--- config.mk ---
export PLATFORM = ihp-sg13g2
export DESIGN_NAME = roi_apb_multi_flat
export DESIGN_NICKNAME = d
export VERILOG_FILES = /design/src/rtl/roi_pkg.sv /design/src/rtl/roi_apb_multi_if.sv /design/src/rtl/roi_slot.sv /design/src/rtl/roi_apb_multi.sv /design/src/flat_wrapper.sv
export SDC_FILE = /design/constraint.sdc
export NUM_CORES = 1
export LEC_CHECK = 0
export ABC_CLOCK_PERIOD_IN_PS = 6700
export BUFFER_PORTS_ARGS = -buffer_cell sg13g2_buf_2
export CAP_MARGIN = 20
export CORE_ASPECT_RATIO = 0.5
export CORE_MARGIN = 18
export CORE_UTILIZATION = 55
export CTS_BUF_LIST = sg13g2_buf_8 sg13g2_buf_16
export CTS_CLUSTER_DIAMETER = 40
export DETAILED_ROUTE_END_ITERATION = 10
export PLACE_DENSITY = 0.91
export RECOVER_POWER = 100
export SETUP_SLACK_MARGIN = 0.1
export SLEW_MARGIN = 40
export SYNTH_ARGS = -nofsm -noshare
export SYNTH_HDL_FRONTEND = slang
export SYNTH_SLANG_ARGS = --single-unit
--- constraint.sdc ---
create_clock -name clk_i -period 6.7 [get_ports clk_i]
set_input_delay 0.335 -clock clk_i [delete_from_list [all_inputs] [get_ports clk_i]]
set_output_delay 0.335 -clock clk_i [all_outputs]
set_load 0.02 [all_outputs]
--- src/rtl/roi_pkg.sv ---
`default_nettype none
// ============================================================================
// roi_pkg : register map, field positions and shared types for roi_apb_multi
// Revision : 1.0  initial release
// ============================================================================
package roi_pkg;

  localparam int CTRL_OFS   = 'h000;
  localparam int STATUS_OFS = 'h004;
  localparam int XY_BASE    = 'h010;
  localparam int XY_STRIDE  = 8;
  localparam int XY1_OFS    = 4;

  localparam int COMMIT_BIT = 0;
  localparam int EN_LSB     = 8;
  localparam int PEND_BIT   = 0;
  localparam int ERR_BIT    = 1;
  localparam int IRQ_BIT    = 2;
  localparam int X_LSB      = 16;
  localparam int Y_LSB      = 0;
  localparam int COORD_MAX_W = 16;

  typedef struct packed {
    logic [COORD_MAX_W-1:0] x;
    logic [COORD_MAX_W-1:0] y;
  } roi_coord_t;

  typedef struct packed {
    roi_coord_t p0;
    roi_coord_t p1;
    logic       en;
  } roi_rect_t;

  typedef enum logic [1:0] {
    ST_IDLE   = 2'd0,
    ST_WAIT   = 2'd1,
    ST_ACCESS = 2'd2
  } apb_state_t;

  // Pad bits above COORD_W are dropped so shadows never hold stray high bits.
  function automatic roi_coord_t coord_unpack(input logic [31:0] d, input int unsigned w);
    roi_coord_t      c;
    logic [15:0]     m;
    m   = 16'hFFFF >> (16 - w);
    c.x = d[X_LSB +: 16] & m;
    c.y = d[Y_LSB +: 16] & m;
    return c;
  endfunction

endpackage
`default_nettype wire

--- src/rtl/roi_apb_multi_if.sv ---
`default_nettype none
// ============================================================================
// roi_apb_multi_if : APB3 bus bundle with master/slave views
// Revision : 1.0  initial release
// ============================================================================
interface roi_apb_multi_if #(
  parameter int APB_DATA_W = 32,
  parameter int APB_ADDR_W = 12
);
  logic [APB_ADDR_W-1:0] paddr;
  logic                  psel;
  logic                  penable;
  logic                  pwrite;
  logic [APB_DATA_W-1:0] pwdata;
  logic [APB_DATA_W-1:0] prdata;
  logic                  pready;
  logic                  pslverr;

  modport master (
    output paddr, psel, penable, pwrite, pwdata,
    input  prdata, pready, pslverr
  );

  modport slave (
    input  paddr, psel, penable, pwrite, pwdata,
    output prdata, pready, pslverr
  );
endinterface
`default_nettype wire

--- src/rtl/roi_slot.sv ---
`default_nettype none
// ============================================================================
// roi_slot : one region - shadow rectangle, active copy and corner validation
// Revision : 1.0  initial release
// ============================================================================
module roi_slot
  import roi_pkg::*;
#(
  parameter int COORD_W = 10
) (
  input  logic               clk_i,
  input  logic               arst_i,
  input  logic               wr_xy0_i,
  input  logic               wr_xy1_i,
  input  logic               wr_en_i,
  input  logic               en_wdata_i,
  input  roi_coord_t         coord_i,
  input  logic               apply_i,
  output roi_rect_t          shadow_o,
  output logic               invalid_o,
  output logic               act_en_o,
  output logic [COORD_W-1:0] act_x0_o,
  output logic [COORD_W-1:0] act_y0_o,
  output logic [COORD_W-1:0] act_x1_o,
  output logic [COORD_W-1:0] act_y1_o
);

  roi_rect_t          r_shadow;
  logic               r_act_en;
  logic [COORD_W-1:0] r_act_x0, r_act_y0, r_act_x1, r_act_y1;

  assign invalid_o = (r_shadow.p0.x > r_shadow.p1.x) || (r_shadow.p0.y > r_shadow.p1.y);

  always_ff @(posedge clk_i or posedge arst_i) begin
    if (arst_i) begin
      r_shadow <= '0;
    end else begin
      if (wr_xy0_i) r_shadow.p0 <= coord_i;
      if (wr_xy1_i) r_shadow.p1 <= coord_i;
      if (wr_en_i)  r_shadow.en <= en_wdata_i;
    end
  end

  // Inverted corners are still copied so software can read what was applied.
  always_ff @(posedge clk_i or posedge arst_i) begin
    if (arst_i) begin
      r_act_en <= 1'b0;
      r_act_x0 <= '0;
      r_act_y0 <= '0;
      r_act_x1 <= '0;
      r_act_y1 <= '0;
    end else if (apply_i) begin
      r_act_en <= r_shadow.en & ~invalid_o;
      r_act_x0 <= r_shadow.p0.x[COORD_W-1:0];
      r_act_y0 <= r_shadow.p0.y[COORD_W-1:0];
      r_act_x1 <= r_shadow.p1.x[COORD_W-1:0];
      r_act_y1 <= r_shadow.p1.y[COORD_W-1:0];
    end
  end

  assign shadow_o = r_shadow;
  assign act_en_o = r_act_en;
  assign act_x0_o = r_act_x0;
  assign act_y0_o = r_act_y0;
  assign act_x1_o = r_act_x1;
  assign act_y1_o = r_act_y1;

endmodule
`default_nettype wire

--- src/rtl/roi_apb_multi.sv ---
`default_nettype none
// ============================================================================
// roi_apb_multi : APB slave with ROI_NUM regions, frame-synchronous commit
//                 Optional ROI_IRQ_EN adds irq_o and STATUS bit2.
// Revision : 1.0  initial release
// ============================================================================
module roi_apb_multi
  import roi_pkg::*;
#(
  parameter int APB_DATA_W = 32,
  parameter int APB_ADDR_W = 12,
  parameter int ROI_NUM    = 4,
  parameter int COORD_W    = 10,
  parameter int WAIT_ST    = 0
) (
  input  logic                       clk_i,
  input  logic                       arst_i,
  roi_apb_multi_if.slave             apb,
  input  logic                       frame_start_i,
  output logic [ROI_NUM-1:0]         roi_en_o,
  output logic [ROI_NUM*COORD_W-1:0] roi_x0_o,
  output logic [ROI_NUM*COORD_W-1:0] roi_y0_o,
  output logic [ROI_NUM*COORD_W-1:0] roi_x1_o,
  output logic [ROI_NUM*COORD_W-1:0] roi_y1_o,
  output logic                       commit_done_o
`ifdef ROI_IRQ_EN
  ,
  output logic                       irq_o
`endif
);

  localparam int C_WORD_W = APB_ADDR_W - 2;

  apb_state_t            r_state;
  logic [2:0]            r_wait_cnt;
  logic                  r_pending;
  logic                  r_err;
  logic                  r_commit_done;
  logic                  w_irq_rd;

  logic [C_WORD_W-1:0]   w_word;
  logic                  w_is_ctrl, w_is_stat, w_is_xy, w_mapped;
  logic [ROI_NUM-1:0]    w_hit0, w_hit1, w_invalid;
  logic                  w_pready, w_err, w_wr_ok, w_apply;
  roi_coord_t            w_coord;
  roi_rect_t             w_shadow [ROI_NUM];
  logic [APB_DATA_W-1:0] w_rdata;

  assign w_word    = apb.paddr[APB_ADDR_W-1:2];
  assign w_is_ctrl = (w_word == C_WORD_W'(CTRL_OFS / 4));
  assign w_is_stat = (w_word == C_WORD_W'(STATUS_OFS / 4));
  assign w_is_xy   = |{w_hit0, w_hit1};
  assign w_mapped  = w_is_ctrl | w_is_stat | w_is_xy;
  assign w_coord   = coord_unpack(apb.pwdata, COORD_W);

  // ------------------------------------------------------------------ APB FSM
  always_ff @(posedge clk_i or posedge arst_i) begin
    if (arst_i) begin
      r_state    <= ST_IDLE;
      r_wait_cnt <= 3'd0;
    end else if (apb.psel && !apb.penable) begin
      r_wait_cnt <= 3'(WAIT_ST);
      r_state    <= (WAIT_ST == 0) ? ST_ACCESS : ST_WAIT;
    end else if (!apb.psel) begin
      r_state    <= ST_IDLE;
      r_wait_cnt <= 3'd0;
    end else begin
      case (r_state)
        ST_WAIT: begin
          if (r_wait_cnt <= 3'd1) begin
            r_wait_cnt <= 3'd0;
            r_state    <= ST_ACCESS;
          end else begin
            r_wait_cnt <= r_wait_cnt - 3'd1;
          end
        end
        default: r_state <= ST_IDLE;
      endcase
    end
  end

  assign w_pready = (r_state == ST_ACCESS) && apb.psel && apb.penable;

  // Writes are refused while a commit is outstanding so the snapshot stays coherent.
  assign w_err   = !w_mapped
                 || (apb.pwrite && w_is_stat && apb.pwdata[PEND_BIT])
                 || (apb.pwrite && r_pending && (w_is_ctrl || w_is_xy));
  assign w_wr_ok = w_pready && apb.pwrite && !w_err;
  assign w_apply = frame_start_i && r_pending;

  // ------------------------------------------------------------------ slots
  for (genvar i = 0; i < ROI_NUM; i++) begin : g_slot
    assign w_hit0[i] = (w_word == C_WORD_W'((XY_BASE + i * XY_STRIDE) / 4));
    assign w_hit1[i] = (w_word == C_WORD_W'((XY_BASE + i * XY_STRIDE + XY1_OFS) / 4));

    roi_slot #(.COORD_W(COORD_W)) u_slot (
      .clk_i      (clk_i),
      .arst_i     (arst_i),
      .wr_xy0_i   (w_wr_ok && w_hit0[i]),
      .wr_xy1_i   (w_wr_ok && w_hit1[i]),
      .wr_en_i    (w_wr_ok && w_is_ctrl),
      .en_wdata_i (apb.pwdata[EN_LSB + i]),
      .coord_i    (w_coord),
      .apply_i    (w_apply),
      .shadow_o   (w_shadow[i]),
      .invalid_o  (w_invalid[i]),
      .act_en_o   (roi_en_o[i]),
      .act_x0_o   (roi_x0_o[i*COORD_W +: COORD_W]),
      .act_y0_o   (roi_y0_o[i*COORD_W +: COORD_W]),
      .act_x1_o   (roi_x1_o[i*COORD_W +: COORD_W]),
      .act_y1_o   (roi_y1_o[i*COORD_W +: COORD_W])
    );
  end

  // ------------------------------------------------------------------ CTRL/STATUS
  always_ff @(posedge clk_i or posedge arst_i) begin
    if (arst_i) begin
      r_pending     <= 1'b0;
      r_err         <= 1'b0;
      r_commit_done <= 1'b0;
    end else begin
      r_commit_done <= w_apply;
      if (w_apply)
        r_pending <= 1'b0;
      else if (w_wr_ok && w_is_ctrl && apb.pwdata[COMMIT_BIT])
        r_pending <= 1'b1;
      if (w_apply && (|w_invalid))
        r_err <= 1'b1;
      else if (w_wr_ok && w_is_stat && apb.pwdata[ERR_BIT])
        r_err <= 1'b0;
    end
  end

`ifdef ROI_IRQ_EN
  logic r_irq;
  logic r_err_d;

  always_ff @(posedge clk_i or posedge arst_i) begin
    if (arst_i) begin
      r_irq   <= 1'b0;
      r_err_d <= 1'b0;
    end else begin
      r_err_d <= r_err;
      if (r_commit_done || (r_err && !r_err_d))
        r_irq <= 1'b1;
      else if (w_wr_ok && w_is_stat && apb.pwdata[IRQ_BIT])
        r_irq <= 1'b0;
    end
  end

  assign w_irq_rd = r_irq;
  assign irq_o    = r_irq;
`else
  assign w_irq_rd = 1'b0;
`endif

  // ------------------------------------------------------------------ read mux
  always_comb begin
    w_rdata = '0;
    if (w_is_ctrl) begin
      w_rdata[COMMIT_BIT] = r_pending;
      for (int i = 0; i < ROI_NUM; i++)
        w_rdata[EN_LSB + i] = w_shadow[i].en;
    end else if (w_is_stat) begin
      w_rdata[PEND_BIT] = r_pending;
      w_rdata[ERR_BIT]  = r_err;
      w_rdata[IRQ_BIT]  = w_irq_rd;
    end else begin
      for (int i = 0; i < ROI_NUM; i++) begin
        if (w_hit0[i]) w_rdata = {w_shadow[i].p0.x, w_shadow[i].p0.y};
        if (w_hit1[i]) w_rdata = {w_shadow[i].p1.x, w_shadow[i].p1.y};
      end
    end
  end

  assign apb.pready    = w_pready;
  assign apb.pslverr   = w_pready && w_err;
  assign apb.prdata    = (w_pready && !apb.pwrite) ? w_rdata : '0;
  assign commit_done_o = r_commit_done;

endmodule
`default_nettype wire

--- src/flat_wrapper.sv ---
// flat-port wrapper written by rule: the top's interface ports become plain ports
module roi_apb_multi_flat import roi_pkg::*;
#(
  parameter int APB_DATA_W = 32,
  parameter int APB_ADDR_W = 12,
  parameter int ROI_NUM    = 4,
  parameter int COORD_W    = 10,
  parameter int WAIT_ST    = 0
)
  (clk_i, arst_i, frame_start_i, roi_en_o, roi_x0_o, roi_y0_o, roi_x1_o, roi_y1_o, commit_done_o, apb_paddr, apb_psel, apb_penable, apb_pwrite, apb_pwdata, apb_prdata, apb_pready, apb_pslverr);
  roi_apb_multi_if #(.APB_DATA_W(APB_DATA_W), .APB_ADDR_W(APB_ADDR_W)) apb_i ();
  input  logic clk_i;
  input  logic arst_i;
  input  logic frame_start_i;
  output logic [ROI_NUM-1:0] roi_en_o;
  output logic [ROI_NUM*COORD_W-1:0] roi_x0_o;
  output logic [ROI_NUM*COORD_W-1:0] roi_y0_o;
  output logic [ROI_NUM*COORD_W-1:0] roi_x1_o;
  output logic [ROI_NUM*COORD_W-1:0] roi_y1_o;
  output logic commit_done_o;
  input wire logic [$bits(apb_i.paddr)-1:0] apb_paddr;
  input wire logic [$bits(apb_i.psel)-1:0] apb_psel;
  input wire logic [$bits(apb_i.penable)-1:0] apb_penable;
  input wire logic [$bits(apb_i.pwrite)-1:0] apb_pwrite;
  input wire logic [$bits(apb_i.pwdata)-1:0] apb_pwdata;
  output wire logic [$bits(apb_i.prdata)-1:0] apb_prdata;
  output wire logic [$bits(apb_i.pready)-1:0] apb_pready;
  output wire logic [$bits(apb_i.pslverr)-1:0] apb_pslverr;
  assign apb_i.paddr = apb_paddr;
  assign apb_i.psel = apb_psel;
  assign apb_i.penable = apb_penable;
  assign apb_i.pwrite = apb_pwrite;
  assign apb_i.pwdata = apb_pwdata;
  assign apb_prdata = apb_i.prdata;
  assign apb_pready = apb_i.pready;
  assign apb_pslverr = apb_i.pslverr;
  roi_apb_multi #(.APB_DATA_W(APB_DATA_W), .APB_ADDR_W(APB_ADDR_W), .ROI_NUM(ROI_NUM), .COORD_W(COORD_W), .WAIT_ST(WAIT_ST)) u_core (.clk_i(clk_i), .arst_i(arst_i), .apb(apb_i), .frame_start_i(frame_start_i), .roi_en_o(roi_en_o), .roi_x0_o(roi_x0_o), .roi_y0_o(roi_y0_o), .roi_x1_o(roi_x1_o), .roi_y1_o(roi_y1_o), .commit_done_o(commit_done_o));
endmodule
# After elaboration in Yosys (flattened, before gate mapping)
# Index checks and enable logic that the tools add are counted.
# W data, S select, Z words.
dict set report op_classes {
  n_eq_ne 13
  bitwise_logic 10
  add_sub_neg 1
  n_mux 27
  magnitude_cmp 9
  reduce_logical 41
}
# op n
set ops {}
lappend ops {{$mux W26} 7}
lappend ops {{$gt A10 B10 Y1} 8}
lappend ops {{$mux W32} 2}
lappend ops {{$eq A10 B3 Y1 const B} 4}
lappend ops {{$eq A10 B4 Y1 const B} 4}
lappend ops {{$mux W29} 1}
lappend ops {{$logic_and A1 B1 Y1} 25}
lappend ops {{$mux W20} 1}
lappend ops {{$mux W3} 5}
lappend ops {{$eq A10 B1 Y1 const B} 1}
lappend ops {{$logic_not A10 Y1} 1}
lappend ops {{$mux W2} 4}
lappend ops {{$reduce_or A8 Y1} 1}
lappend ops {{$logic_or A1 B1 Y1} 7}
lappend ops {{$mux W7} 1}
lappend ops {{$mux W1} 5}
lappend ops {{$and A1 B1 Y1} 4}
lappend ops {{$logic_not A1 Y1} 4}
lappend ops {{$mux W4} 1}
lappend ops {{$ne A4 B2 Y1 const B} 1}
lappend ops {{$not A1 Y1} 4}
lappend ops {{$reduce_bool A2 Y1} 2}
lappend ops {{$reduce_or A4 Y1} 1}
lappend ops {{$le A3 B1 Y1 const B} 1}
lappend ops {{5 further kinds} 6}
dict set report word_totals {
  register_bits 336
  word_cells 146
  out_inout_bits 199
}

# Longest topological paths before layout
# Gate-level depths: netlist of run 1.
dict set report logic_depth {
  word_depth 12
  depth_mapped 11
  ltp_nobuf 8
}

# By module
# A second synthesis of run 1 with hierarchy kept.
dict set report hier_totals {
  cells_unflattened 1775
  hier_area_um2 38933.8
}
# module instances seq_area_each_um2 area_each_um2 cells_per_inst
set by_module_without_submodules {}
lappend by_module_without_submodules {roi_slot 4 5192.8 8634.7 381}
lappend by_module_without_submodules {roi_apb_multi 1 196.0 4395.2 251}

# Worst setup path before layout of run 1
# No wires, ideal clock.
dict set report synth_path {
  path_type {input to output}
  from {input port apb_paddr[6]}
  to {output port apb_prdata[0]}
  arrival_ps 1435
  path_slack_ps 4930
  stages 9
  n_path_buf 2
  required_ps 6365
  path_cell_list {or4_1 buf_4 nor2_1 nand2_1 nor2_1 buf_1 a22oi_1 and4_1 a21oi_1}
}
dict set report synth_between {
  elab_chain_len 12
  elab_cells_between_ends 21
}
# item line
set synth_lines {}
lappend synth_lines {{from (decl)} flat_wrapper.sv:21} ;# input wire logic [$bits(apb_i.paddr)-1:0] apb_paddr;
lappend synth_lines {{$eq A10 B3 Y1} roi_apb_multi.sv:93} ;# assign w_hit0[i] = (w_word == C_WORD_W'((XY_BASE + i * XY_STRIDE) / 4));
lappend synth_lines {{$mux W26} roi_apb_multi.sv:170} ;# if (w_hit0[i]) w_rdata = {w_shadow[i].p0.x, w_shadow[i].p0.y};
lappend synth_lines {{$mux W26} roi_apb_multi.sv:171} ;# if (w_hit1[i]) w_rdata = {w_shadow[i].p1.x, w_shadow[i].p1.y};
lappend synth_lines {{$mux W26} roi_apb_multi.sv:170}
lappend synth_lines {{$mux W26} roi_apb_multi.sv:171}
lappend synth_lines {{$mux W26} roi_apb_multi.sv:170}
lappend synth_lines {{$mux W26} roi_apb_multi.sv:171}
lappend synth_lines {{$mux W26} roi_apb_multi.sv:170}
lappend synth_lines {{$mux W32} roi_apb_multi.sv:171}
lappend synth_lines {{$mux W3} roi_apb_multi.sv:164} ;# end else if (w_is_stat) begin
lappend synth_lines {{$mux W1 *} roi_apb_multi.sv:160} ;# if (w_is_ctrl) begin
lappend synth_lines {{$mux W32 *} roi_apb_multi.sv:178} ;# assign apb.prdata = (w_pready && !apb.pwrite) ? w_rdata : '0;
lappend synth_lines {{to (decl)} flat_wrapper.sv:26} ;# output wire logic [$bits(apb_i.prdata)-1:0] apb_prdata;
# Every way passes the cells marked *; elsewhere a longest branch is shown, timed or not.

# Worst setup path after layout of run 1
dict set report layout_path {
  from {input port apb_paddr[6]}
  to {output port apb_prdata[17]}
}
dict set report layout_between {
  elab_chain_len 12
  elab_cells_between_ends 21
}
# item line
set layout_lines {}
lappend layout_lines {{$eq A10 B3 Y1} roi_apb_multi.sv:93}
lappend layout_lines {{$mux W26} roi_apb_multi.sv:170}
lappend layout_lines {{$mux W26} roi_apb_multi.sv:171}
lappend layout_lines {{$mux W26} roi_apb_multi.sv:170}
lappend layout_lines {{$mux W26} roi_apb_multi.sv:171}
lappend layout_lines {{$mux W26} roi_apb_multi.sv:170}
lappend layout_lines {{$mux W26} roi_apb_multi.sv:171}
lappend layout_lines {{$mux W26} roi_apb_multi.sv:170}
lappend layout_lines {{$mux W32} roi_apb_multi.sv:171}
lappend layout_lines {{$mux W29} roi_apb_multi.sv:164}
lappend layout_lines {{$mux W20 *} roi_apb_multi.sv:160}
lappend layout_lines {{$mux W32 *} roi_apb_multi.sv:178}
# Marks and branches as above.

==> run_results.csv, run 1 <==
group,metric,value,unit
outcome,status,"completed",
yosys,synth_top_cells_by_area,"dfrbpq_1, mux2_1, a22oi_1",
power,worst_ir_drop_vdd,3780,uV
yosys,synth_ff_type,"dfrbpq_1",
routing,wirelength,69500,um
job,maxCapViolations,0,
yosys,synth_comb_area_leader,"multiplexers",
timing,drv_fanout,0,
yosys,syn_area,28300,sq um
yosys,yosys_warnings,1,
power,power,4.64,mW
setup_path,cp_max_fo,8,
setup_path,arrival,2.26,ns
setup_path,reg2reg_depth,8,
timing,hold_ws,0.184,ns
setup_path,critical-path-max-stage-delay,0.33,ns
yosys,synth-xor-area-share,1.13,%
timing,final-setup-viol-count,0,
routing,wl_metal3,28600,um
cts,cts-hold-fix-buffers,0,
cts,cts_max_path_buffers,3,
final_layout,area_delta_synth_final,14.9,%
cts,cts.sinks,332,
cts,cts_made_buffers,54,
setup_path,r2r_end,"u_core.g_slot[3].u_slot.act_x1_o[2]$_DFFE_PP0P_",
cts,ctsResizeCount,0,
cts,cts_tree,"done",
floorplan,rows,42,
cts,clockRootBuffer,"buf_16",
yosys,synth_most_common_cell,"dfrbpq_1",
final_layout,num_antenna_cells,0,
setup_path,crit-reg2reg-launch,"u_core.r_pending$_DFFE_PP0P_",
cts,htreeDepth,3,
setup_path,cp-end-kind,"primary output",
routing,routed.top_layer,"Metal5",
place,port_buffers,226,
final_layout,layout.nets,1676,
global_routing,grt.total_usage,12.6,%
floorplan,die_area,70100,sq um
floorplan,nWellTaps,0,
routing,drc,0,
yosys,yosys.area_share.simple,11.1,%
yosys,synth_common_cells,"dfrbpq_1, mux2_1, buf_1",
timing,hold_viol_final,0,
setup_path,cp_cell_sequence,"buf_2, or4_1, nor2_1, nand2_1, nor2_1, buf_1, buf_1, a22oi_1, nand4_1, nor2b_1, buf_1",
routing,final_antenna_net_count,0,
setup_path,cp-start-kind,"primary input",
yosys,syn_area_per_cell,21.3,sq um
timing,tightest_slew,0.586,ns
timing,setup_tns,0,ns
timing,fmax,0.385,GHz
global_routing,grt_max_degree,9,
final_layout,fillers,2177,
setup_path,reg2reg_setup_slack,4.53,ns
setup_path,slowest_stage,"nor2_1",
setup_path,crit_path_end,"apb_prdata[17]",
yosys,yosys.cell_types.count,36,
final_layout,drive_above_1_share,6.40,%
yosys,synth_top_area_share,57.5,%
timing,layout_min_cycle_time,2.60,ns
routing,via_count,12632,
cts,path_clk_slew,0.02,ns
timing,skew,0.00652,ns
routing,wirelength_metal2,34000,um
power,power_leakage,1420,nW
setup_path,critPathRequiredTime,6.36,ns
worst_hold_path,hold_class,"in -> reg",
yosys,syn-instance-count,1327,
floorplan,core_area,50800,sq um
global_routing,grt_pass1_wl,102000,um
place,globalplace.congestion,0.542,
floorplan,die_h,196,um
yosys,synth-compound-area-share,6.62,%
routing,drtIter0Drc,1157,
floorplan,die_x,357,um
routing,avgRoutedWirePerCell,42.3,um
global_routing,grt_antenna_before_repair,0,
place,hpwl,48400,um
routing,dr.pass1.iters,5,
routing,via_per_inst,7.70,
setup_path,crit_top_cell,"buf_1",
yosys,yosys.area.top_type,"dfrbpq_1",
cts,insertion_delay,0.27,ns
setup_path,path_class,"in -> out",
floorplan,start_util,55.7,%
timing,rsz0062_at_grt,"false",
routing,dr_wl_metal4,6530,um
yosys,ys_ff_latch,332,
global_routing,grt_pass1_vias,11923,
timing,drv_slew,0,
timing,relSlewSlack,76.6,%
timing,period_share,38.7,%
global_routing,grt_overflow,0,
yosys,synth.area.mux_share,18.7,%
floorplan,io_pins,249,
power,power_density,143,nW/um^2
setup_path,crit_path_start,"apb_paddr[6]",
yosys,ys_seq_area_share,57.5,%
cts,cts_setup_buffers,0,
## flip-flops by register name (all words and copies together), names as in the netlist
register	flops
u_core.g_slot.u_slot.act_en_o	4
u_core.g_slot.u_slot.act_y0_o	40
u_core.g_slot.u_slot.act_y1_o	40
u_core.r_err	1
u_core.r_pending	1
u_core.g_slot.u_slot.shadow_o	164
u_core.r_state	1
u_core.g_slot.u_slot.act_x0_o	40
u_core.commit_done_o	1
u_core.g_slot.u_slot.act_x1_o	40
## layout make-up
type | count | area (sq um) | area share, %
clock inverters | 12 | 83.5 | 0.257
flip-flops and latches | 332 | 16300 | 50.0
tie cells | 10 | 72.6 | 0.223
clock buffers | 59 | 2630 | 8.10
inverters | 42 | 230 | 0.709
multi-input cells | 830 | 10600 | 32.5
repair buffers | 356 | 2650 | 8.15
## report_power, final
group          internal, mW  total, mW  switching, mW
registers              2.68       2.68      0.0000569
logic                0.0118     0.0608         0.0489
clock network          1.27       1.90          0.631
## cells in the final DEF, fill, tap and decap left out, types with 8 or more instances in the layout
cell,count
nor2_1,21
xnor2_1,14
nand3b_1,9
a221oi_1,14
tielo,10
o21ai_1,61
dfrbpq_1,332
nor4_1,12
nand4_1,34
and2_1,15
buf_2,37
nor2b_1,64
buf_1,319
buf_16,57
inv_1,47
nor3_1,10
nand3_1,21
mux2_1,291
a22oi_1,84
or4_1,8
a21oi_1,17
nand2b_1,63
xor2_1,8
nand2_1,69
## per-layer routing
metal | vias up | global-route usage [%]
Metal1 | 5566 | -
Metal2 | 6094 | 32.1
Metal3 | 935 | 18.4
Metal5 | - | 0
Metal4 | 37 | 1.44
## stage by stage
stage	cells	setup slack, ns	instance area (sq um)	util [%]
2_1_floorplan	1336	0.564	28400	-
3_3_place_gp	1570	4.23	30200	59.4
3_5_place_dp	1570	4.19	30200	59.4
4_1_cts	1641	4.17	32900	64.7
5_1_grt	1641	3.98	32500	64.0
6_report	1641	4.10	32500	64.0
## cells by family after synthesis
logic type	count (synthesis)
simple gates	337
buf+inv	164
mux	291
xor+xnor	22
other cells	1
compound gates	180
flops	332
## worst min path at each step
stage | startpoint | endpoint | slack [ns] | cells past startpoint
after floorplan | u_core.g_slot[0].u_slot.act_en_o$_DFFE_PP0P_ | u_core.g_slot[0].u_slot.act_en_o$_DFFE_PP0P_ | 0.26 | 2
after global routing | apb_penable | u_core.r_state[1]$_DFF_PP0_ | 0.15 | 2
after CTS | apb_penable | u_core.r_state[1]$_DFF_PP0_ | 0.16 | 2
final | apb_penable | u_core.r_state[1]$_DFF_PP0_ | 0.18 | 2
after global placement | u_core.g_slot[1].u_slot.act_x1_o[2]$_DFFE_PP0P_ | u_core.g_slot[1].u_slot.act_x1_o[2]$_DFFE_PP0P_ | 0.27 | 2
after detailed placement | u_core.g_slot[0].u_slot.act_x1_o[3]$_DFFE_PP0P_ | u_core.g_slot[0].u_slot.act_x1_o[3]$_DFFE_PP0P_ | 0.28 | 2
## critical path, delay by kind of cell
family / cells / cell delay (ns)
AND/OR/NAND/NOR: 6 / 1.06
buffers and inverters: 4 / 0.72
AO/OA/AOI/OAI: 1 / 0.17
Note: power is estimated with default switching activity, not from simulation.
==> run 2, diff against run 1 <==
- ABC_CLOCK_PERIOD_IN_PS: 6700 -> 2600
- clock period: 6.7 -> 2.6 ns (I/O delays scaled with it)
==> run 2 against run 1 <==
Hold slack worse by 0.11 ns; power grew to 2.6 times the previous value; first-iteration DRC count is 16% higher; wire length is 2.2% higher; die area stayed put; core utilization is 0.11 points higher; combinational power grew to 2.7 times the previous value; clock skew hardly changed; register-to-register slack worse by 3.8 ns; flip-flop and latch count stayed put; global-route usage is 0.19 points higher; worst setup slack worse by 3.7 ns; critical path type is now in -> reg; critical endpoint is now u_core.g_slot[1].u_slot.shadow_o[5]$_DFFE_PP0P_.
==> run_results.csv, run 2 (same netlist as run 1, synthesis figures left out) <==
group,metric,value,unit
floorplan,die_h,196,um
setup_path,crit-reg2reg-launch,"u_core.r_pending$_DFFE_PP0P_",
routing,routed.top_layer,"Metal5",
final_layout,final_cell_mix,"dfrbpq_1, buf_1, mux2_1",
cts,htreeDepth,3,
routing,via_per_inst,7.73,
timing,skew,0.00670,ns
routing,avgRoutedWirePerCell,43.3,um
timing,hold_ws,0.0743,ns
final_layout,finalInstanceArea,32600,sq um
setup_path,critPathRequiredTime,2.75,ns
routing,wirelength,71000,um
setup_path,path_class,"in -> reg",
timing,setup_tns,0,ns
timing,fin_ws,0.440,ns
power,worst_ir_drop_vdd,4920,uV
setup_path,path_depth,11,
timing,layout_min_cycle_time,2.16,ns
routing,via_count,12688,
cts,cts_setup_buffers,0,
place,globalplace.congestion,0.547,
global_routing,grt_max_degree,9,
final_layout,largest_register_ffs,164,
timing,rsz0062_at_grt,"false",
final_layout,drive_above_1_share,6.28,%
cts,cts-hold-fix-buffers,2,
setup_path,cp-end-kind,"register",
final_layout,num_antenna_cells,0,
floorplan,core_area,50800,sq um
routing,drc,0,
cts,path_clk_slew,0.03,ns
cts,ctsResizeCount,0,
setup_path,path_buf_inv,4,
floorplan,rows,42,
place,port_buffers,226,
cts,clockRootBuffer,"buf_16",
global_routing,grt.total_usage,12.8,%
floorplan,io_pins,249,
final_layout,area_delta_synth_final,15.1,%
worst_hold_path,hold_class,"in -> reg",
timing,drv_fanout,0,
setup_path,reg2reg_depth,6,
timing,final-setup-viol-count,0,
timing,tightest_slew,0.575,ns
routing,wirelength_metal2,34700,um
global_routing,grt_overflow,0,
power,power_leakage,1420,nW
setup_path,cp_cell_sequence,"buf_2, or4_1, nor3_1, nor2b_1, inv_1, nand2_1, and4_1, buf_1, nand2_1, buf_1, mux2_1",
final_layout,mostFrequentLayoutCell,"dfrbpq_1",
global_routing,grt_pass1_vias,12112,
setup_path,arrival,2.31,ns
setup_path,cp-start-kind,"primary input",
floorplan,nWellTaps,0,
cts,cts_tree,"done",
cts,cts_max_path_buffers,3,
setup_path,r2r_end,"u_core.g_slot[1].u_slot.shadow_o[5]$_DFFE_PP0P_",
setup_path,crit_path_end,"u_core.g_slot[1].u_slot.shadow_o[5]$_DFFE_PP0P_",
final_layout,layout.nets,1679,
place,hpwl,48900,um
timing,relSlewSlack,77.1,%
routing,dr_wl_metal4,6580,um
place,pre_cts_slack,0.514,ns
timing,drv_slew,0,
routing,final_antenna_net_count,0,
outcome,status,"completed",
cts,cts_made_buffers,54,
power,power_density,369,nW/um^2
routing,wl_metal3,29500,um
timing,period_share,83.1,%
global_routing,grt_pass1_wl,103000,um
setup_path,critical-path-max-stage-delay,0.33,ns
job,maxCapViolations,0,
floorplan,die_area,70100,sq um
timing,hold_viol_final,0,
setup_path,reg2reg_setup_slack,0.78,ns
routing,drtIter0Drc,1340,
setup_path,cp_top_family,"simple AND/OR/NAND/NOR gates",
cts,cts.sinks,332,
global_routing,grt_antenna_before_repair,0,
setup_path,cp_max_fo,8,
worst_hold_path,hold_depth,2,
timing,fmax,0.463,GHz
cts,insertion_delay,0.27,ns
setup_path,slowest_stage,"and4_1",
routing,dr.pass1.iters,5,
setup_path,crit_path_start,"apb_paddr[6]",
place,place_area,30200,sq um
floorplan,die_x,357,um
floorplan,start_util,55.7,%
run 2: metal layers:
layer	up-vias	track usage [%]
Metal1	5558	-
Metal2	6148	32.9
Metal3	961	18.8
Metal4	21	0.926
Metal5	-	0.0341
run 2: worst min-delay path by stage:
stage	from	endpoint	slack [ns]
floorplan	apb_penable	u_core.r_state[1]$_DFF_PP0_	0.18
global placement	apb_penable	u_core.r_state[1]$_DFF_PP0_	0.25
detailed placement	apb_penable	u_core.r_state[1]$_DFF_PP0_	0.25
CTS	frame_start_i	u_core.r_pending$_DFFE_PP0P_	0.003
global route	apb_pwdata[8]	u_core.g_slot[2].u_slot.shadow_o[9]$_DFFE_PP0P_	0.05
finish	apb_pwdata[8]	u_core.g_slot[2].u_slot.shadow_o[9]$_DFFE_PP0P_	0.07
run 2: area by class of cell:
cell class | count | area, sq um
Clock buffer | 59 | 2650
Clock inverter | 9 | 68.9
Fill cell | 2127 | 18300
Inverter | 42 | 229
Multi-Input combinational cell | 830 | 10600
Sequential cell | 332 | 16300
Tie cell | 10 | 72.6
Timing Repair Buffer | 359 | 2700
run 2: power breakdown:
group	switching (mW)	total, mW	internal (mW)
logic	0.130	0.164	0.0338
registers	0.000145	6.91	6.91
clock network	1.63	4.92	3.29
total	1.77	12.0	10.2
run 2: worst register-to-register path, stage by stage (launching register included):
cell and delay [ns]:
dfrbpq_1 0.20, a22oi_1 0.14, and4_1 0.35, buf_1 0.19, nand2_1 0.33, buf_1 0.29
mux2_1 0.19
run 2: per-stage QoR:
stage / power, mW / instances / utilization, %
6_report: 12.0 / 1641 / 64.1
5_1_grt: 12.1 / 1641 / 64.1
4_1_cts: 12.0 / 1640 / 64.9
3_5_place_dp: 7.12 / 1570 / 59.4
3_3_place_gp: 7.12 / 1570 / 59.4
2_1_floorplan: 7.07 / 1336 / -
